The PDK used here is IHP SG13G2 with a modified .lib file: the timing, capacitance and power values were changed, while the .lef, .gds and wire RC files are unchanged. All results below are for the modified .lib, and differ from what the original PDK gives.

$ cat src/rtl/uart_rx_if.sv
// Serial-line and system-side signal bundle for the UART receiver.
// The master drives the line and frame configuration; the slave is the receiver.
interface uart_rx_if #(
    parameter int PRESCALE_W = 6
);
    logic                  RX_IN;
    logic [PRESCALE_W-1:0] Prescale;
    logic                  Par_En;
    logic                  Par_Typ;
    logic [7:0]            P_DATA;
    logic                  Data_Valid;
    logic                  Par_Err;
    logic                  Stp_Err;

    modport master (
        output RX_IN, Prescale, Par_En, Par_Typ,
        input  P_DATA, Data_Valid, Par_Err, Stp_Err
    );

    modport slave (
        input  RX_IN, Prescale, Par_En, Par_Typ,
        output P_DATA, Data_Valid, Par_Err, Stp_Err
    );
endinterface

$ cat src/rtl/uart_rx.sv
// Oversampling UART receiver: start, 8 data bits LSB first, optional parity, stop.
// Each bit is the majority of three samples around the bit centre.
module uart_rx #(
    parameter int PRESCALE_W = 6
) (
    input  logic      clk,
    input  logic      rst_n,
    uart_rx_if.slave  bus
);
    localparam int PW = PRESCALE_W;

    typedef enum logic [2:0] {S_IDLE, S_START, S_DATA, S_PARITY, S_STOP} state_t;

    state_t          r_state;
    logic [PW-1:0]   r_edge_cnt;
    logic [2:0]      r_bit_cnt;
    logic [PW-1:0]   r_prescale;
    logic            r_par_en;
    logic            r_par_typ;
    logic [2:0]      r_smp;
    logic [7:0]      r_shift;
    logic            r_par_bad;
    logic [7:0]      r_pdata;
    logic            r_dv;
    logic            r_pe;
    logic            r_se;

    logic [PW-1:0]   w_half;
    logic            w_samp;
    logic            w_last;
    logic            w_bit;
    logic            w_par_exp;

    assign w_half    = r_prescale >> 1;
    assign w_samp    = (r_edge_cnt == w_half - PW'(1)) || (r_edge_cnt == w_half) ||
                       (r_edge_cnt == w_half + PW'(1));
    assign w_last    = (r_edge_cnt == r_prescale - PW'(1));
    assign w_bit     = (r_smp[0] & r_smp[1]) | (r_smp[0] & r_smp[2]) | (r_smp[1] & r_smp[2]);
    assign w_par_exp = r_par_typ ? ~^r_shift : ^r_shift;

    always_ff @(posedge clk or negedge rst_n) begin
        if (!rst_n) begin
            r_state    <= S_IDLE;
            r_edge_cnt <= '0;
            r_bit_cnt  <= '0;
            r_prescale <= '0;
            r_par_en   <= 1'b0;
            r_par_typ  <= 1'b0;
            r_smp      <= '0;
            r_shift    <= '0;
            r_par_bad  <= 1'b0;
            r_pdata    <= '0;
            r_dv       <= 1'b0;
            r_pe       <= 1'b0;
            r_se       <= 1'b0;
        end else begin
            r_dv <= 1'b0;
            r_pe <= 1'b0;
            r_se <= 1'b0;
            if (r_state == S_IDLE) begin
                if (!bus.RX_IN) begin
                    r_state    <= S_START;
                    r_edge_cnt <= '0;
                    r_bit_cnt  <= '0;
                    r_par_bad  <= 1'b0;
                    r_prescale <= bus.Prescale;
                    r_par_en   <= bus.Par_En;
                    r_par_typ  <= bus.Par_Typ;
                end
            end else begin
                if (w_samp)
                    r_smp <= {r_smp[1:0], bus.RX_IN};
                if (w_last) begin
                    r_edge_cnt <= '0;
                    case (r_state)
                        // A high start bit at its centre is a line glitch.
                        S_START: r_state <= w_bit ? S_IDLE : S_DATA;
                        S_DATA: begin
                            r_shift[r_bit_cnt] <= w_bit;
                            r_bit_cnt          <= r_bit_cnt + 3'd1;
                            if (r_bit_cnt == 3'd7)
                                r_state <= r_par_en ? S_PARITY : S_STOP;
                        end
                        S_PARITY: begin
                            r_par_bad <= (w_bit != w_par_exp);
                            r_state   <= S_STOP;
                        end
                        S_STOP: begin
                            r_se <= ~w_bit;
                            r_pe <= r_par_en & r_par_bad;
                            if (w_bit && !(r_par_en && r_par_bad)) begin
                                r_dv    <= 1'b1;
                                r_pdata <= r_shift;
                            end
                            r_state <= S_IDLE;
                        end
                        default: r_state <= S_IDLE;
                    endcase
                end else begin
                    r_edge_cnt <= r_edge_cnt + PW'(1);
                end
            end
        end
    end

    assign bus.P_DATA     = r_pdata;
    assign bus.Data_Valid = r_dv;
    assign bus.Par_Err    = r_pe;
    assign bus.Stp_Err    = r_se;
endmodule

$ cat src/flat_wrapper.sv
// flat-port wrapper written by rule: the top's interface ports become plain ports
module uart_rx_flat 
#(
    parameter int PRESCALE_W = 6
)
  (clk, rst_n, bus_RX_IN, bus_Prescale, bus_Par_En, bus_Par_Typ, bus_P_DATA, bus_Data_Valid, bus_Par_Err, bus_Stp_Err);
  uart_rx_if #(.PRESCALE_W(PRESCALE_W)) bus_i ();
  input  logic clk;
  input  logic rst_n;
  input wire logic [$bits(bus_i.RX_IN)-1:0] bus_RX_IN;
  input wire logic [$bits(bus_i.Prescale)-1:0] bus_Prescale;
  input wire logic [$bits(bus_i.Par_En)-1:0] bus_Par_En;
  input wire logic [$bits(bus_i.Par_Typ)-1:0] bus_Par_Typ;
  output wire logic [$bits(bus_i.P_DATA)-1:0] bus_P_DATA;
  output wire logic [$bits(bus_i.Data_Valid)-1:0] bus_Data_Valid;
  output wire logic [$bits(bus_i.Par_Err)-1:0] bus_Par_Err;
  output wire logic [$bits(bus_i.Stp_Err)-1:0] bus_Stp_Err;
  assign bus_i.RX_IN = bus_RX_IN;
  assign bus_i.Prescale = bus_Prescale;
  assign bus_i.Par_En = bus_Par_En;
  assign bus_i.Par_Typ = bus_Par_Typ;
  assign bus_P_DATA = bus_i.P_DATA;
  assign bus_Data_Valid = bus_i.Data_Valid;
  assign bus_Par_Err = bus_i.Par_Err;
  assign bus_Stp_Err = bus_i.Stp_Err;
  uart_rx #(.PRESCALE_W(PRESCALE_W)) u_core (.clk(clk), .rst_n(rst_n), .bus(bus_i));
endmodule
$ cat config.mk
export PLATFORM = ihp-sg13g2
export DESIGN_NAME = uart_rx_flat
export DESIGN_NICKNAME = d
export VERILOG_FILES = /design/src/rtl/uart_rx_if.sv /design/src/rtl/uart_rx.sv /design/src/flat_wrapper.sv
export SDC_FILE = /design/constraint.sdc
export NUM_CORES = 1
export LEC_CHECK = 0
export BUFFER_PORTS_ARGS = -buffer_cell sg13g2_buf_2
export CORE_ASPECT_RATIO = 0.6
export CORE_MARGIN = 30
export CORE_UTILIZATION = 45
export DETAILED_ROUTE_END_ITERATION = 16
export GPL_TIMING_DRIVEN = 1
export LIB_FILES = /design/modified/sg13g2_stdcell_typ_1p20V_25C.lib
export PLACE_DENSITY = 0.66
export REMOVE_ABC_BUFFERS = 1
export SLEW_MARGIN = 20
export SYNTH_ARGS = -nofsm -noshare
export SYNTH_HDL_FRONTEND = slang
export SYNTH_SLANG_ARGS = --single-unit
$ cat constraint.sdc
create_clock -name clk -period 2.17 [get_ports clk]
set_input_delay 0.1085 -clock clk [delete_from_list [all_inputs] [get_ports clk]]
set_output_delay 0.1085 -clock clk [all_outputs]
set_load 0.005 [all_outputs]
$ cat ihp-sg13g2_excerpts/config.mk
# Some lines of ihp-sg13g2/config.mk
# A value set with ?= is a default, which the design's own settings replace.
export DONT_USE_CELLS += \
sg13g2_lgcp_1 \
sg13g2_sighold \
sg13g2_slgcp_1 \
sg13g2_dfrbp_2
export MIN_ROUTING_LAYER    ?= Metal2
export MAX_ROUTING_LAYER    ?= Metal5
$ cat ihp-sg13g2_excerpts/tech.lef
# Some lines of ihp-sg13g2/lef/sg13g2_tech.lef
LAYER Metal2
  TYPE ROUTING ;
  DIRECTION VERTICAL ;
  PITCH 0.48 ;
  WIDTH 0.20 ;
END Metal2
LAYER Metal3
  TYPE ROUTING ;
  DIRECTION HORIZONTAL ;
  PITCH 0.42 ;
  WIDTH 0.20 ;
END Metal3
LAYER Metal4
  TYPE ROUTING ;
  DIRECTION VERTICAL ;
  PITCH 0.48 ;
  WIDTH 0.20 ;
END Metal4
LAYER Metal5
  TYPE ROUTING ;
  DIRECTION HORIZONTAL ;
  PITCH 0.42 ;
  WIDTH 0.20 ;
END Metal5
# Some lines of ihp-sg13g2/lef/sg13g2_stdcell.lef
SITE CoreSite
  CLASS CORE ;
  SIZE 0.48 BY 3.78 ;
END CoreSite
$ cat ihp-sg13g2_excerpts/setRC.tcl
# Some lines of ihp-sg13g2/setRC.tcl
# kohm/um and pF/um, for estimates until the routed wires are extracted.
set_layer_rc -layer Metal2 -resistance 2.53519E-03 -capacitance 1.69121E-04
set_layer_rc -layer Metal3 -resistance 1.54329E-03 -capacitance 1.82832E-04
set_layer_rc -layer Metal4 -resistance 6.31424E-04 -capacitance 1.66454E-04
set_layer_rc -layer Metal5 -resistance 6.84051E-04 -capacitance 8.57431E-05
set_wire_rc -signal -resistance 2.07259E-03 -capacitance 1.73072E-04
set_wire_rc -clock -resistance 2.48603E-03 -capacitance 1.44812E-04
$ cat ihp-sg13g2_excerpts/modified/cells.lib
/* modified .lib (not the original values) */
/* An excerpt, not the whole library; the values are the modified ones that the flow read. It holds,
   for a selection of cell families, the type with the most total area after synthesis (run 1). It
   also covers part of the worst setup path after layout (run 1). Some of that path's arcs have
   their delay table, with only the index points near the path's slews and loads. Where several
   tables fit an arc's edges, the slowest sets its delay; tables that set no delay on this path are
   left out. The other tables are samples, cut to their first index points. Everything else is left
   out. */
/* /design/modified/sg13g2_stdcell_typ_1p20V_25C.lib (modified) */
library (sg13g2_stdcell_typ_1p20V_25C) {
  delay_model : table_lookup;
  capacitive_load_unit (1,pf);
  leakage_power_unit : "1pW";
  time_unit : "1ns";
  voltage_unit : "1V";
  nom_voltage : 1.2;
  power_lut_template (POWER_7x7ds1) {
    variable_1 : input_transition_time;
    variable_2 : total_output_net_capacitance;
  }
  lu_table_template (TIMING_DELAY_7x7ds1) {
    variable_1 : input_net_transition;
    variable_2 : total_output_net_capacitance;
  }
  power_lut_template (passive_POWER_7x1ds1) {
    variable_1 : input_transition_time;
  }
  cell (sg13g2_a21oi_1) {
    area : 9.072;
    cell_leakage_power : 132.793;
    pin (Y) {
      direction : "output";
      function : "!((A1*A2)+B1)";
    }
    pin (A1) {
      direction : "input";
      capacitance : 0.00253169;
    }
    pin (A2) {
      direction : "input";
      capacitance : 0.00256157;
    }
    pin (B1) {
      direction : "input";
      capacitance : 0.00241776;
    }
  }
  cell (sg13g2_a21oi_2) {
    area : 14.5152;
    pin (Y) {
      direction : "output";
      function : "!((A1*A2)+B1)";
      timing () {
        related_pin : "A1";
        timing_sense : negative_unate;
        timing_type : combinational;
        cell_fall (TIMING_DELAY_7x7ds1) {
          index_1 ("0.174, 0.3294");
          index_2 ("0.001, 0.0468");
          values ( \
            "0.129871, 0.342107", \
            "0.167356, 0.436096" \
          );
        }
      }
    }
    pin (A1) {
      direction : "input";
      capacitance : 0.00488295;
    }
    pin (A2) {
      direction : "input";
      capacitance : 0.00510744;
    }
    pin (B1) {
      direction : "input";
      capacitance : 0.00473769;
    }
  }
  cell (sg13g2_and3_1) {
    area : 12.7008;
    cell_leakage_power : 259.592;
    pin (X) {
      direction : "output";
      function : "(A*B*C)";
      timing () {
        related_pin : "A";
        timing_sense : positive_unate;
        timing_type : combinational;
        cell_rise (TIMING_DELAY_7x7ds1) {
          index_1 ("0.0186, 0.0966");
          index_2 ("0.001, 0.0234");
          values ( \
            "0.152831, 0.281364", \
            "0.20689, 0.336291" \
          );
        }
      }
    }
    pin (A) {
      direction : "input";
      capacitance : 0.00230751;
    }
    pin (B) {
      direction : "input";
      capacitance : 0.00228811;
    }
    pin (C) {
      direction : "input";
      capacitance : 0.00229546;
    }
  }
  cell (sg13g2_buf_1) {
    area : 7.2576;
    cell_leakage_power : 193.055;
    pin (X) {
      direction : "output";
      function : "A";
      timing () {
        related_pin : "A";
        timing_sense : positive_unate;
        timing_type : combinational;
        cell_rise (TIMING_DELAY_7x7ds1) {
          index_1 ("0.174, 0.3294");
          index_2 ("0.001, 0.0234, 0.039");
          values ( \
            "0.100674, 0.165656, 0.207913", \
            "0.128921, 0.196623, 0.2388" \
          );
        }
      }
    }
    pin (A) {
      direction : "input";
      capacitance : 0.00169754;
    }
  }
  cell (sg13g2_dfrbpq_1) {
    area : 48.9888;
    cell_leakage_power : 735.143;
    pin (Q) {
      direction : "output";
      function : "IQ";
      timing () {
        related_pin : "CLK";
        timing_sense : non_unate;
        timing_type : rising_edge;
        cell_fall (TIMING_DELAY_7x7ds1) {
          index_1 ("0.0186, 0.0966, 0.174");
          index_2 ("0.001, 0.0234");
          values ( \
            "0.277713, 0.376412", \
            "0.345409, 0.444335", \
            "0.390919, 0.489793" \
          );
        }
      }
    }
    pin (CLK) {
      direction : "input";
      capacitance : 0.00254811;
      internal_power () {
        rise_power (passive_POWER_7x1ds1) {
          index_1 ("0.0186, 0.0966");
          values ( \
            "0.00972118, 0.00938124" \
          );
        }
      }
    }
    pin (D) {
      direction : "input";
      capacitance : 0.00130605;
    }
    pin (RESET_B) {
      direction : "input";
      capacitance : 0.00467973;
    }
    ff (IQ,IQN) {
      clear : "RESET_B'";
      clocked_on : "CLK";
      next_state : "D";
    }
  }
  cell (sg13g2_inv_1) {
    area : 5.4432;
    cell_leakage_power : 91.9847;
    pin (Y) {
      direction : "output";
      function : "!(A)";
      timing () {
        related_pin : "A";
        timing_sense : negative_unate;
        timing_type : combinational;
        cell_rise (TIMING_DELAY_7x7ds1) {
          index_1 ("0.0186, 0.0966");
          index_2 ("0.001, 0.0234");
          values ( \
            "0.0273511, 0.112913", \
            "0.0529784, 0.169414" \
          );
        }
      }
    }
    pin (A) {
      direction : "input";
      capacitance : 0.00203589;
    }
  }
  cell (sg13g2_mux2_1) {
    area : 18.144;
    cell_leakage_power : 371.972;
    pin (X) {
      direction : "output";
      function : "(!S*A0)+(S*A1)";
      timing () {
        related_pin : "S";
        timing_sense : negative_unate;
        timing_type : combinational;
        when : "(A0 * !A1)";
        cell_fall (TIMING_DELAY_7x7ds1) {
          index_1 ("0.0186, 0.0966");
          index_2 ("0.001, 0.0234");
          values ( \
            "0.23286, 0.343869", \
            "0.288947, 0.399835" \
          );
        }
      }
      internal_power () {
        related_pin : "S";
        rise_power (POWER_7x7ds1) {
          index_1 ("0.0186, 0.0966");
          index_2 ("0.001, 0.0234");
          values ( \
            "0.00717065, 0.00747132", \
            "0.00709849, 0.00738392" \
          );
        }
      }
    }
    pin (A0) {
      direction : "input";
      capacitance : 0.00278055;
    }
    pin (A1) {
      direction : "input";
      capacitance : 0.00288461;
    }
    pin (S) {
      direction : "input";
      capacitance : 0.00505031;
    }
  }
  cell (sg13g2_nand2_2) {
    area : 10.8864;
    pin (Y) {
      direction : "output";
      function : "!(A*B)";
      timing () {
        related_pin : "A";
        timing_sense : negative_unate;
        timing_type : combinational;
        cell_fall (TIMING_DELAY_7x7ds1) {
          index_1 ("0.174, 0.3294");
          index_2 ("0.001, 0.0468");
          values ( \
            "0.110641, 0.376693", \
            "0.139694, 0.480223" \
          );
        }
      }
    }
    pin (A) {
      direction : "input";
      capacitance : 0.0038023;
    }
    pin (B) {
      direction : "input";
      capacitance : 0.00388493;
    }
  }
  cell (sg13g2_nand3_1) {
    area : 9.072;
    cell_leakage_power : 152.573;
    pin (Y) {
      direction : "output";
      function : "!(A*B*C)";
    }
    pin (A) {
      direction : "input";
      capacitance : 0.00195824;
    }
    pin (B) {
      direction : "input";
      capacitance : 0.00204645;
    }
    pin (C) {
      direction : "input";
      capacitance : 0.00202584;
    }
  }
  cell (sg13g2_nor2_1) {
    area : 7.2576;
    cell_leakage_power : 101.996;
    pin (Y) {
      direction : "output";
      function : "!(A+B)";
    }
    pin (A) {
      direction : "input";
      capacitance : 0.00212848;
    }
    pin (B) {
      direction : "input";
      capacitance : 0.00204334;
    }
  }
  cell (sg13g2_nor4_2) {
    area : 21.7728;
    pin (Y) {
      direction : "output";
      function : "!(A+B+C+D)";
      timing () {
        related_pin : "D";
        timing_sense : negative_unate;
        timing_type : combinational;
        cell_rise (TIMING_DELAY_7x7ds1) {
          index_1 ("0.0186, 0.0966");
          index_2 ("0.001, 0.0468");
          values ( \
            "0.0990028, 0.540463", \
            "0.137594, 0.581194" \
          );
        }
      }
    }
    pin (A) {
      direction : "input";
      capacitance : 0.00403122;
    }
    pin (B) {
      direction : "input";
      capacitance : 0.00400201;
    }
    pin (C) {
      direction : "input";
      capacitance : 0.00397044;
    }
    pin (D) {
      direction : "input";
      capacitance : 0.00387378;
    }
  }
  cell (sg13g2_o21ai_1) {
    area : 9.072;
    cell_leakage_power : 153.234;
    pin (Y) {
      direction : "output";
      function : "!((A1+A2)*B1)";
      timing () {
        related_pin : "A1";
        timing_sense : negative_unate;
        timing_type : combinational;
        cell_rise (TIMING_DELAY_7x7ds1) {
          index_1 ("0.0186, 0.0966, 0.174");
          index_2 ("0.001, 0.0234, 0.039");
          values ( \
            "0.098257, 0.328732, 0.486546", \
            "0.140162, 0.376367, 0.534598", \
            "0.167409, 0.417135, 0.575945" \
          );
        }
      }
    }
    pin (A1) {
      direction : "input";
      capacitance : 0.00276467;
    }
    pin (A2) {
      direction : "input";
      capacitance : 0.00273929;
    }
    pin (B1) {
      direction : "input";
      capacitance : 0.0026319;
    }
  }
  cell (sg13g2_or3_1) {
    area : 12.7008;
    cell_leakage_power : 141.431;
    pin (X) {
      direction : "output";
      function : "(A+B+C)";
      timing () {
        related_pin : "A";
        timing_sense : positive_unate;
        timing_type : combinational;
        cell_rise (TIMING_DELAY_7x7ds1) {
          index_1 ("0.0186, 0.0966");
          index_2 ("0.001, 0.0234, 0.039");
          values ( \
            "0.065202, 0.133519, 0.177666", \
            "0.106496, 0.175212, 0.219318" \
          );
        }
      }
    }
    pin (A) {
      direction : "input";
      capacitance : 0.00181596;
    }
    pin (B) {
      direction : "input";
      capacitance : 0.00176934;
    }
    pin (C) {
      direction : "input";
      capacitance : 0.00168216;
    }
  }
  cell (sg13g2_xnor2_1) {
    area : 14.5152;
    cell_leakage_power : 220.087;
    pin (Y) {
      direction : "output";
      function : "!(A^B)";
      timing () {
        related_pin : "A";
        timing_sense : non_unate;
        timing_type : combinational;
        cell_rise (TIMING_DELAY_7x7ds1) {
          index_1 ("0.0186, 0.0966");
          index_2 ("0.001, 0.0234");
          values ( \
            "0.0527642, 0.180823", \
            "0.0794797, 0.212026" \
          );
        }
      }
      internal_power () {
        related_pin : "B";
        rise_power (POWER_7x7ds1) {
          index_1 ("0.0186, 0.0966, 0.174");
          index_2 ("0.001, 0.0234, 0.039");
          values ( \
            "0.00723874, 0.00720866, 0.00704443", \
            "0.0069319, 0.00707536, 0.0070405", \
            "0.00693698, 0.00708804, 0.007038" \
          );
        }
      }
    }
    pin (A) {
      direction : "input";
      capacitance : 0.00399147;
    }
    pin (B) {
      direction : "input";
      capacitance : 0.0036127;
    }
  }
}
Results with the modified .lib:
== The excerpt's cells in the synthesized netlist (run 1) ==
{| class="wikitable"
|+ Instances and area
! cell !! count !! area of all instances (um^2)
|-
| dfrbpq_1 || 43 || 2106.5
|-
| mux2_1 || 29 || 526.2
|-
| xnor2_1 || 14 || 203.2
|-
| nand3_1 || 16 || 145.2
|-
| o21ai_1 || 14 || 127.0
|-
| nor2_1 || 17 || 123.4
|-
| buf_1 || 11 || 79.8
|-
| inv_1 || 11 || 59.9
|-
| a21oi_1 || 5 || 45.4
|-
| nor4_2 || 2 || 43.5
|-
| and3_1 || 2 || 25.4
|-
| or3_1 || 2 || 25.4
|-
| types not in the excerpt (16) || 81 || 850.8
|-
| all cells || 247 || 4361.7
|}

== Cell delays on the worst setup path of the routed design (run 1) ==
With extracted wires. A load is pins plus wire; the timer also models wire resistance, so a delay can differ from the table's value at that load.

* Kind: register to register
* Launch clock arrival: 0.2166 ns

{| class="wikitable"
|+ Arc by arc
! cell !! timing arc !! edges !! wire delay to the input (ns) !! input transition (ns) !! fanout !! output load (pF) !! cell delay (ns) !! output arrival (ns)
|-
| dfrbpq_1 || CLK->Q || rise->fall || 0.0000 || 0.0439 || 2 || 0.0081 || 0.3311 || 0.5478
|-
| nor4_2 || A->Y || fall->rise || 0.0001 || 0.0610 || 2 || 0.0092 || 0.2776 || 0.8254
|-
| a21oi_2 || A1->Y || rise->fall || 0.0001 || 0.2189 || 1 || 0.0050 || 0.1607 || 0.9862
|-
| nor4_2 || C->Y || fall->rise || 0.0000 || 0.1073 || 2 || 0.0082 || 0.2559 || 1.2421
|-
| nand2_2 || A->Y || rise->fall || 0.0001 || 0.2123 || 1 || 0.0102 || 0.1750 || 1.4172
|-
| buf_8 || A->X || fall->fall || 0.0001 || 0.1290 || 6 || 0.0285 || 0.1169 || 1.5342
|-
| nor4_2 || D->Y || fall->rise || 0.0001 || 0.0288 || 1 || 0.0062 || 0.1542 || 1.6886
|-
| buf_1 || A->X || rise->rise || 0.0001 || 0.1946 || 1 || 0.0088 || 0.1272 || 1.8158
|-
| mux2_1 || S->X || rise->fall || 0.0001 || 0.0480 || 1 || 0.0016 || 0.2570 || 2.0730
|}

* Arrival time: 2.0730 ns
* Required time: 2.1703 ns
* Setup slack: 0.0973 ns

Results with the modified .lib:
==> impl_metrics.csv, run 1 <==
group,metric,value,unit
synthesis,synthesis.area,4362,um^2
clock_network,tritoncts,"built",
synthesis,synthesis.instances,247,
detailed_routing,route.antenna.remaining_nets,0,
worst_setup_path,timing.critical_path.from_type,"register",
worst_setup_path,r2r_setup_slack,0.1,ns
synthesis,post_synth_num_cell_types,28,
die,floorplan.rows,20,
clock_network,cts_inserted_buffers,9,
detailed_routing,drt-wirelength-per-cell,25.34,um
global_route,grt_antenna_before_repair,0,
worst_setup_path,critical_path.max_fanout,6,
clock_network,clock-sinks,43,
job,cap_violations,0,
timing,setup_total_negative_slack,0,ns
worst_setup_path,crit_slowest_cell,"sg13g2_dfrbpq_1",
power,internal,1.823,mW
timing,timing.slew.headroom,80.34,%
timing,finalClockSkew,0.006261,ns
synthesis,post_synth_mux_area_share,12.06,%
synthesis,synth_comb_area_leader,"simple AND/OR/NAND/NOR gates",
synthesis,synth-seq-cells,43,
worst_setup_path,crit_arrival,2.07,ns
global_route,grt_start_max_net_pins,9,
synthesis,synth.avg_cell_area,17.66,um^2
power,switching_share,30.53,%
timing,worstMarginPinSlew,0.4929,ns
timing,max_clock_freq,0.4825,GHz
worst_setup_path,critical-path-top-delay-family,"simple AND/OR/NAND/NOR gates",
worst_setup_path,cp_common_cell,"sg13g2_nor4_2",
synthesis,seq_area_frac_synth,48.30,%
clock_network,clkSlewWorstSetupHoldPaths,0.04,ns
placed_design,place.gp.congestion,0.4830,
clock_network,cts_max_level,3,
power,vdd.ir_drop.worst,0.01034,V
global_route,grt_pass1_wl,12520,um
detailed_routing,totalWireLength,8033,um
power,p_switching,0.8013,mW
synthesis,synth_simple_gate_area_share,22.26,%
timing,rsz0062_at_grt,"true",
synthesis,synth_area_leaders,"sg13g2_dfrbpq_1 (48%), sg13g2_mux2_1 (12%), sg13g2_xnor2_1 (4.7%), sg13g2_nand3_1 (3.3%), sg13g2_xor2_1 (3.0%)",
timing,min_period_over_period,95.51,%
cells_and_area,post-route-cell-area,5147,um^2
detailed_routing,route.detailed.vias_per_inst,6.132,
detailed_routing,drt_pass1_iterations,4,
clock_network,insertion_delay_of_the_later_clocked_pin_in_the_worst_skew_pair,0.22,ns
worst_setup_path,cp.required,2.17,ns
cells_and_area,mostFrequentLayoutCells,"sg13g2_dfrbpq_1 (42), sg13g2_buf_2 (35), sg13g2_buf_1 (32)",
worst_setup_path,crit_path_end_kind,"register",
die,core,9580,um^2
die,pin_count,22,
global_route,grt_overflow_total,0,
worst_setup_path,worstPathCellList,"nor4_2 > a21oi_2 > nor4_2 > nand2_2 > buf_8 > nor4_2 > buf_1 > mux2_1",
detailed_routing,detailroute.wirelength.metal3,4466,um
cells_and_area,drive_gt1_share,21.77,%
synthesis,synth.yosys.warnings,1,
synthesis,compound_gate_portion_of_the_synthesized_area,5.571,%
cells_and_area,final_common_cell,"sg13g2_dfrbpq_1",
cells_and_area,synthToLayoutAreaGrowth,18.01,%
synthesis,synth_xor_xnor_area_share,7.654,%
detailed_routing,detail_route.iter0.violations,95,
timing,timing.final.hold_violations,0,
timing,finalSetupViolations,0,
timing,timing.hold.ws,0.1294,ns
detailed_routing,routed.top_layer,"Metal4",
die,starting_utilization_of_the_core_area,45.53,%
synthesis,synth_top_area_cell,"sg13g2_dfrbpq_1",
power,clkPwrFrac,13.2,%
die,floorplan.die.width,187.1,um
clock_network,clock_path_buffers,2,
die,floorplan.tapcells,0,
power,totalPowerFinal,2.625,mW
die,die_h,136.3,um
outcome,run_status,"complete, no violations",
power,power.combinational.fraction,38.2,%
detailed_routing,dr_total_vias,1944,
cells_and_area,fin_cells,317,
worst_setup_path,cp.buffers_inverters,2,
placed_design,place.port_buffers,21,
clock_network,cts_root_buffer,"sg13g2_buf_4",
global_route,grt_pass1_vias,2068,
timing,number_of_max_fanout_violations_in_the_final_report,0,
power,total_leakage_power,331.6,nW
power,power_density,509.9,nW/um^2
hold_path,hold_path_class,"in2reg",
placed_design,hpwl,6152,um
cells_and_area,insertedDiodeCount,0,
timing,timing.final.max_slew_violations,0,
worst_setup_path,worst_path_largest_cell_delay,0.33,ns
worst_setup_path,timing.setup.critical_path_class,"reg2reg",
cells_and_area,nets,325,
die,die_area,25490,um^2
detailed_routing,wirelength_metal2,3488,um
detailed_routing,route.metal4.wl,78,um
power,power_frac_seq,48.7,%
placed_design,instance_count_after_placement_with_tap_cells_included,296,
global_route,grt_util_all_layers,4.434,%
synthesis,netlist.area_leader.share,48.30,%
detailed_routing,route.detailed.drc,0,
timing,timing.final.crit_period,2.073,ns
placed_design,placed_area,4745,um^2
## final cells by class
class | count | area, um^2
Clock buffer | 14 | 203.2
Fill cell | 538 | 4433
Inverter | 11 | 61.69
Multi-Input combinational cell | 179 | 2163
Sequential cell | 43 | 2108
Timing Repair Buffer | 70 | 611.5
## worst paths after layout
| kind | from | end | cells after the start |
|---|---|---|---|
| worst max-delay path | u_core.r_prescale[4] | u_core.r_shift[0] | 8 |
| worst min-delay path | bus_Par_En | u_core.r_par_en | 3 |
| worst max register to register | u_core.r_prescale[4] | u_core.r_shift[0] | 8 |
| worst min register to register | u_core.r_par_bad | u_core.r_par_bad | 2 |
| max in group asynchronous | rst_n | u_core.r_prescale[0] | 3 |
| min in group asynchronous | rst_n | u_core.bus.P_DATA[4] | 1 |
## registers in the layout, summed over array words and instances (netlist names), 3 cells and up
| register | flops |
|---|---|
| u_core.r_smp | 3 |
| u_core.r_prescale | 6 |
| u_core.r_shift | 8 |
| u_core.r_edge_cnt | 6 |
| u_core.r_bit_cnt | 3 |
| u_core.r_state | 3 |
| u_core.bus.P_DATA | 8 |
## timing repair
action,CTS,global route
pin swaps,2,16
endpoints found under the setup margin,9,32
gates resized for setup,8,19
hold buffers,0,0
setup buffers,1,6
## metal layers
metal,GRT usage [%],vias to the layer above
Metal1,-,1037
Metal4,0.03591,0
Metal2,8.761,885
Metal5,0,-
Metal3,8.874,22
## Yosys cell counts (all sizes together)
master and count:
nand2 16, xnor2 14, a21oi 5, inv 11, nor3 7, nand2b 3, nand3b 9, a221oi 1
xor2 9, a22oi 4, and2 1, nand3 16, nor4 11, or2 2, buf 14, nor2b 7
nor2 18, a21o 1, o21ai 14, nand4 8, mux2 29, dfrbpq 43, or3 2, and3 2
## worst reg2reg max path: cells and delay by family (launching register included)
family                 cells  stage delay, ns
buffers and inverters      2            0.25
AO/OA/AOI/OAI              1            0.16
multiplexers               1            0.26
AND/OR/NAND/NOR            4            0.87
flip-flops                 1            0.33
## power by group through the flow
| stage | sequential (mW) | clock (mW) | combinational (mW) |
|---|---|---|---|
| 5_1_grt | 1.30 | 0.381 | 1.12 |
| 4_1_cts | 1.27 | 0.354 | 0.943 |
| 3_3_place_gp | 1.28 | 0 | 0.903 |
| 6_report | 1.28 | 0.346 | 1.00 |
| 2_1_floorplan | 1.30 | 0 | 0.597 |
| 3_5_place_dp | 1.28 | 0 | 0.919 |
## through the flow
step / utilization [%] / setup slack, ns
6_report: 53.73 / 0.09733
5_1_grt: 53.73 / -0.04088
4_1_cts: 52.31 / 0.0007518
3_5_place_dp: 49.53 / -0.1276
3_3_place_gp: 49.53 / -0.03137
2_1_floorplan: - / -0.7243
## logic make-up (layout without fill, tap and decap cells)
| family | Yosys count | in the layout |
|---|---|---|
| flip-flops | 43 | 43 |
| buffers and inverters | 25 | 95 |
| XOR/XNOR | 23 | 23 |
| AND/OR/NAND/NOR | 102 | 102 |
| multiplexers | 29 | 29 |
| AO/OA/AOI/OAI | 25 | 25 |
Power figures use the tool's default switching activity.
==> inputs of run 2 (changes only) <==
--- a/config.mk
+++ b/config.mk
@@ -10,10 +10,12 @@
 export CORE_MARGIN = 30
 export CORE_UTILIZATION = 45
 export DETAILED_ROUTE_END_ITERATION = 16
+export GPL_ROUTABILITY_DRIVEN = 0
 export GPL_TIMING_DRIVEN = 1
 export LIB_FILES = /design/modified/sg13g2_stdcell_typ_1p20V_25C.lib
 export PLACE_DENSITY = 0.66
 export REMOVE_ABC_BUFFERS = 1
+export SETUP_SLACK_MARGIN = 0.15
 export SLEW_MARGIN = 20
 export SYNTH_ARGS = -nofsm -noshare
 export SYNTH_HDL_FRONTEND = slang
Results with the modified .lib:
==> impl_metrics.csv, run 2 (same netlist as run 1, synthesis figures left out) <==
group,metric,value,unit
placed_design,place.port_buffers,21,
worst_setup_path,crit_slowest_cell,"sg13g2_dfrbpq_2",
clock_network,cts_max_level,3,
detailed_routing,detail_route.iter0.violations,80,
cells_and_area,synthToLayoutAreaGrowth,24.38,%
die,die_area,25490,um^2
worst_setup_path,r2r_setup_slack,0.05,ns
worst_setup_path,worst_path_largest_cell_delay,0.34,ns
die,floorplan.tapcells,0,
die,pin_count,22,
worst_setup_path,worstPathCellList,"buf_2 > nor4_2 > xnor2_1 > nor4_2 > nand2_2 > buf_8 > nor4_2 > buf_1 > mux2_1",
timing,timing.slew.headroom,85.10,%
timing,timing.final.max_slew_violations,0,
die,starting_utilization_of_the_core_area,45.53,%
detailed_routing,route.metal4.wl,181,um
worst_setup_path,timing.setup.critical_path_class,"reg2reg",
timing,max_clock_freq,0.4727,GHz
clock_network,clkSlewWorstSetupHoldPaths,0.04,ns
cells_and_area,insertedDiodeCount,0,
timing,worstMarginPinSlew,0.3737,ns
detailed_routing,route.antenna.remaining_nets,0,
worst_setup_path,cp.required,2.17,ns
timing,timing.final.crit_period,2.116,ns
clock_network,tritoncts,"built",
detailed_routing,route.detailed.vias_per_inst,6.118,
clock_network,cts-hold-fix-buffers,0,
global_route,grt_pass1_wl,13170,um
global_route,grt_antenna_before_repair,0,
worst_setup_path,critical-path-top-delay-family,"simple AND/OR/NAND/NOR gates",
die,core,9580,um^2
clock_network,clock-sinks,43,
cells_and_area,nets,338,
global_route,grt_overflow_total,0,
detailed_routing,route.detailed.drc,0,
detailed_routing,detailroute.wirelength.metal3,4493,um
worst_setup_path,timing.critical_path.from_type,"register",
timing,finalClockSkew,0.006996,ns
die,floorplan.rows,20,
job,cap_violations,0,
power,vdd.ir_drop.worst,0.01245,V
detailed_routing,totalWireLength,8403,um
die,die_h,136.3,um
outcome,run_status,"complete, no violations",
worst_setup_path,critical_path.max_fanout,6,
detailed_routing,dr_total_vias,2019,
timing,timing.final.hold_violations,0,
worst_setup_path,crit_path_end_kind,"register",
cells_and_area,finish.utilization,56.63,%
power,total_leakage_power,324.1,nW
cells_and_area,nFillCells,526,
cells_and_area,drive_gt1_share,25.45,%
hold_path,hold_path_class,"in2reg",
clock_network,cts_inserted_buffers,9,
detailed_routing,drt-wirelength-per-cell,25.46,um
cells_and_area,mostFrequentLayoutCells,"sg13g2_buf_1 (39), sg13g2_dfrbpq_1 (39), sg13g2_buf_2 (34)",
timing,min_period_over_period,97.50,%
global_route,grt_start_max_net_pins,9,
detailed_routing,drt_pass1_iterations,4,
timing,finalSetupViolations,0,
clock_network,clock_path_buffers,2,
timing,number_of_max_fanout_violations_in_the_final_report,0,
timing,rsz0062_at_grt,"true",
worst_setup_path,crit_arrival,2.11,ns
detailed_routing,wirelength_metal2,3728,um
placed_design,hpwl,6152,um
worst_setup_path,cp.buffers_inverters,3,
global_route,grt_pass1_vias,2153,
clock_network,cts_root_buffer,"sg13g2_buf_4",
power,totalPowerFinal,2.744,mW
worst_setup_path,cp_common_cell,"sg13g2_nor4_2",
power,power_density,505.8,nW/um^2
clock_network,insertion_delay_of_the_later_clocked_pin_in_the_worst_skew_pair,0.21,ns
die,floorplan.die.width,187.1,um
global_route,grt_util_all_layers,4.657,%
==> run 2: worst paths after layout <==
| check | depth (start not counted) | startpoint | to |
|---|---|---|---|
| min reg2reg | 2 | u_core.r_par_bad | u_core.r_par_bad |
| max | 9 | u_core.r_prescale[2] | u_core.r_shift[0] |
| min in group asynchronous | 1 | rst_n | u_core.bus.P_DATA[4] |
| max in group asynchronous | 3 | rst_n | u_core.r_prescale[0] |
| min | 3 | bus_Par_En | u_core.r_par_en |
| max reg2reg | 9 | u_core.r_prescale[2] | u_core.r_shift[0] |
==> run 2: power breakdown <==
part / switching, mW / internal (mW)
Clock: 0.171 / 0.174
Sequential: 0.104 / 1.18
Combinational: 0.569 / 0.545
==> run 2: metal layers <==
metal   vias to the layer above  part of all wire, %  global-route usage, %
Metal2                      910                   44                  9.497
Metal4                        0                  2.2                0.03591
Metal5                        -                    0                      0
Metal3                       45                   53                  9.095
Metal1                     1064                    -                      -
==> run 2: tightest hold or removal path, cell delays in order <==
cell            delay, ns
sg13g2_buf_2         0.05
sg13g2_nand2_1       0.05
sg13g2_o21ai_1       0.06
==> run 2: what timing repair did <==
| action | 4_1_cts | 5_1_grt |
|---|---|---|
| setup buffers | 15 | 5 |
| resized for setup | 29 | 23 |
| pin swaps | 21 | 15 |
| endpoints found under the setup margin | 32 | 36 |
==> run 2: cell type report <==
class,instances,area [um^2],area share (%)
multi-input combinational,179,2199,40.54
sequential,43,2114,38.96
timing repair buffer,83,849.1,15.65
clock buffer,14,203.2,3.746
inverter,11,59.88,1.104
==> run 2: metrics by stage <==
step	TNS, ns	instance area [um^2]	hold slack [ns]	worst slack (ns)	std cells
global placement	-0.03563	4745	0.3489	-0.03137	296
detailed placement	-0.4678	4745	0.3585	-0.1276	296
CTS	0	5238	0.1200	0.05718	325
floorplan	-12.18	4240	0.2788	-0.7243	233
global route	-0.2487	5425	0.1256	-0.04748	330
finish	0	5425	0.1335	0.05429	330
==> inputs of run 3 (changes only) <==
--- a/config.mk
+++ b/config.mk
@@ -8,12 +8,12 @@
 export BUFFER_PORTS_ARGS = -buffer_cell sg13g2_buf_2
 export CORE_ASPECT_RATIO = 0.6
 export CORE_MARGIN = 30
-export CORE_UTILIZATION = 45
+export CORE_UTILIZATION = 53
 export DETAILED_ROUTE_END_ITERATION = 16
 export GPL_ROUTABILITY_DRIVEN = 0
 export GPL_TIMING_DRIVEN = 1
 export LIB_FILES = /design/modified/sg13g2_stdcell_typ_1p20V_25C.lib
-export PLACE_DENSITY = 0.66
+export PLACE_DENSITY = 0.76
 export REMOVE_ABC_BUFFERS = 1
 export SETUP_SLACK_MARGIN = 0.15
 export SLEW_MARGIN = 20
Results with the modified .lib:
==> impl_metrics.csv, run 3 (same netlist as run 1, synthesis figures left out) <==
group,metric,value,unit
global_route,grt_util_all_layers,4.816,%
detailed_routing,detail_route.iter0.violations,90,
clock_network,cts_root_buffer,"sg13g2_buf_4",
detailed_routing,drt-wirelength-per-cell,24.21,um
global_route,grt_start_max_net_pins,9,
power,vdd.ir_drop.worst,0.01044,V
placed_design,hpwl,6010,um
clock_network,insertion_delay_of_the_later_clocked_pin_in_the_worst_skew_pair,0.21,ns
timing,timing.final.max_slew_violations,0,
power,power_density,505.0,nW/um^2
die,floorplan.tapcells,0,
timing,timing.final.hold_violations,0,
timing,worstMarginPinSlew,0.3240,ns
die,floorplan.rows,18,
global_route,grt_overflow_total,0,
detailed_routing,route.detailed.drc,0,
placed_design,place.port_buffers,21,
die,die_h,130.3,um
power,totalPowerFinal,2.675,mW
worst_setup_path,crit_arrival,2.19,ns
cells_and_area,fin_cells,331,
cells_and_area,drive_gt1_share,22.05,%
outcome,violations_in_the_final_reports,"negative setup slack",
timing,timing.final.crit_period,2.210,ns
detailed_routing,route.detailed.vias_per_inst,6.211,
placed_design,placed_area,4745,um^2
clock_network,clock_path_buffers,2,
die,die_area,23070,um^2
timing,timing.slew.headroom,87.08,%
cells_and_area,nFillCells,391,
die,pin_count,22,
cells_and_area,mostFrequentLayoutCells,"sg13g2_buf_1 (44), sg13g2_dfrbpq_1 (42), sg13g2_buf_2 (36)",
cells_and_area,finish.utilization,66.74,%
cells_and_area,synthToLayoutAreaGrowth,21.42,%
cells_and_area,nets,339,
global_route,grt_util_metal2,10.40,%
timing,max_clock_freq,0.4524,GHz
die,floorplan.die.width,177.1,um
placed_design,instance_count_after_placement_with_tap_cells_included,297,
timing,rsz0062_at_grt,"true",
cells_and_area,area_used_by_multi_input_combinational_logic,2185,um^2
die,core,7936,um^2
clock_network,clock-sinks,43,
detailed_routing,route.antenna.remaining_nets,0,
clock_network,cts_inserted_buffers,9,
worst_setup_path,timing.critical_path.from_type,"register",
worst_setup_path,critical_path.max_fanout,7,
worst_setup_path,crit_path_end_kind,"register",
cells_and_area,final_common_cell,"sg13g2_buf_1",
job,cap_violations,0,
global_route,grt_antenna_before_repair,0,
timing,number_of_max_fanout_violations_in_the_final_report,0,
timing,finalWorstSetupSlack,-0.04025,ns
global_route,global_route.usage.metal3,8.965,%
detailed_routing,totalWireLength,8012,um
power,total_leakage_power,227.6,nW
worst_setup_path,timing.setup.critical_path_class,"reg2reg",
clock_network,clkSlewWorstSetupHoldPaths,0.04,ns
timing,finalClockSkew,0.006760,ns
cells_and_area,seq_area,2108,um^2
detailed_routing,dr_total_vias,2056,
clock_network,cts_max_level,3,
cells_and_area,post-route-cell-area,5296,um^2
global_route,grt_pass1_vias,2112,
hold_path,hold_path_class,"in2reg",
global_route,global_route_track_usage_on_metal4,0,%
die,starting_utilization_of_the_core_area,54.96,%
detailed_routing,drt_pass1_iterations,4,
cells_and_area,insertedDiodeCount,0,
timing,setup_total_negative_slack,-0.2236,ns
timing,min_period_over_period,101.9,%
outcome,run_status,"finished, violations left",
timing,finalSetupViolations,11,
global_route,grt_busiest_layer,"Metal2",
clock_network,tritoncts,"built",
worst_setup_path,cp.required,2.15,ns
global_route,grt_pass1_wl,12870,um
==> run 3: final cells by class <==
cell class / instances / area share [%]
sequential: 43 / 39.81
inverter: 11 / 1.131
multi-input combinational: 179 / 41.25
clock buffer: 14 / 3.837
timing repair buffer: 84 / 13.98
==> run 3: metrics by stage <==
stage	setup slack [ns]	hold slack, ns
floorplan	-0.7243	0.2788
global placement	0.04530	0.3513
detailed placement	-0.1222	0.3589
CTS	0.04153	0.1308
global route	-0.2125	0.1360
finish	-0.04025	0.1359
==> run 3: worst paths after layout <==
kind | start | to | slack (ns) | cells past startpoint
setup / recovery | u_core.r_prescale[1] | u_core.bus.P_DATA[4] | -0.04 | 13
hold / removal | bus_Prescale[0] | u_core.r_prescale[0] | 0.14 | 3
setup reg to reg | u_core.r_prescale[1] | u_core.bus.P_DATA[4] | -0.04 | 13
hold reg to reg | u_core.r_par_bad | u_core.r_par_bad | 0.56 | 2
max in group asynchronous | rst_n | u_core.r_shift[0] | 1.41 | 3
min in group asynchronous | rst_n | u_core.r_bit_cnt[1] | 0.22 | 1
==> run 3: metal layers <==
layer | routed length (um) | vias up
Metal2 | 3753 | 955
Metal3 | 4065 | 34
Metal1 | - | 1065
Metal5 | 14 | -
Metal4 | 178 | 2
==> run 3: repair_timing <==
item,CTS,global route
hold buffers,0,0
pin swaps,18,15
setup buffers,9,11
gates resized for setup,21,15
setup endpoints to repair,29,35
==> run 3: critical path: stages, from the launching register on <==
cell	delay (ns)
sg13g2_dfrbpq_1	0.34
sg13g2_buf_2	0.10
sg13g2_buf_1	0.08
sg13g2_buf_2	0.11
sg13g2_xnor2_1	0.12
sg13g2_a22oi_1	0.14
sg13g2_o21ai_1	0.23
sg13g2_nand2_2	0.16
sg13g2_buf_1	0.09
sg13g2_buf_2	0.07
sg13g2_buf_8	0.07
sg13g2_or2_1	0.14
sg13g2_buf_8	0.10
sg13g2_mux2_1	0.23
==> run 3: report_power, final <==
part | internal, mW | switching, mW | total (mW)
logic | 0.500 | 0.558 | 1.06
registers | 1.18 | 0.102 | 1.28
clock network | 0.174 | 0.165 | 0.339
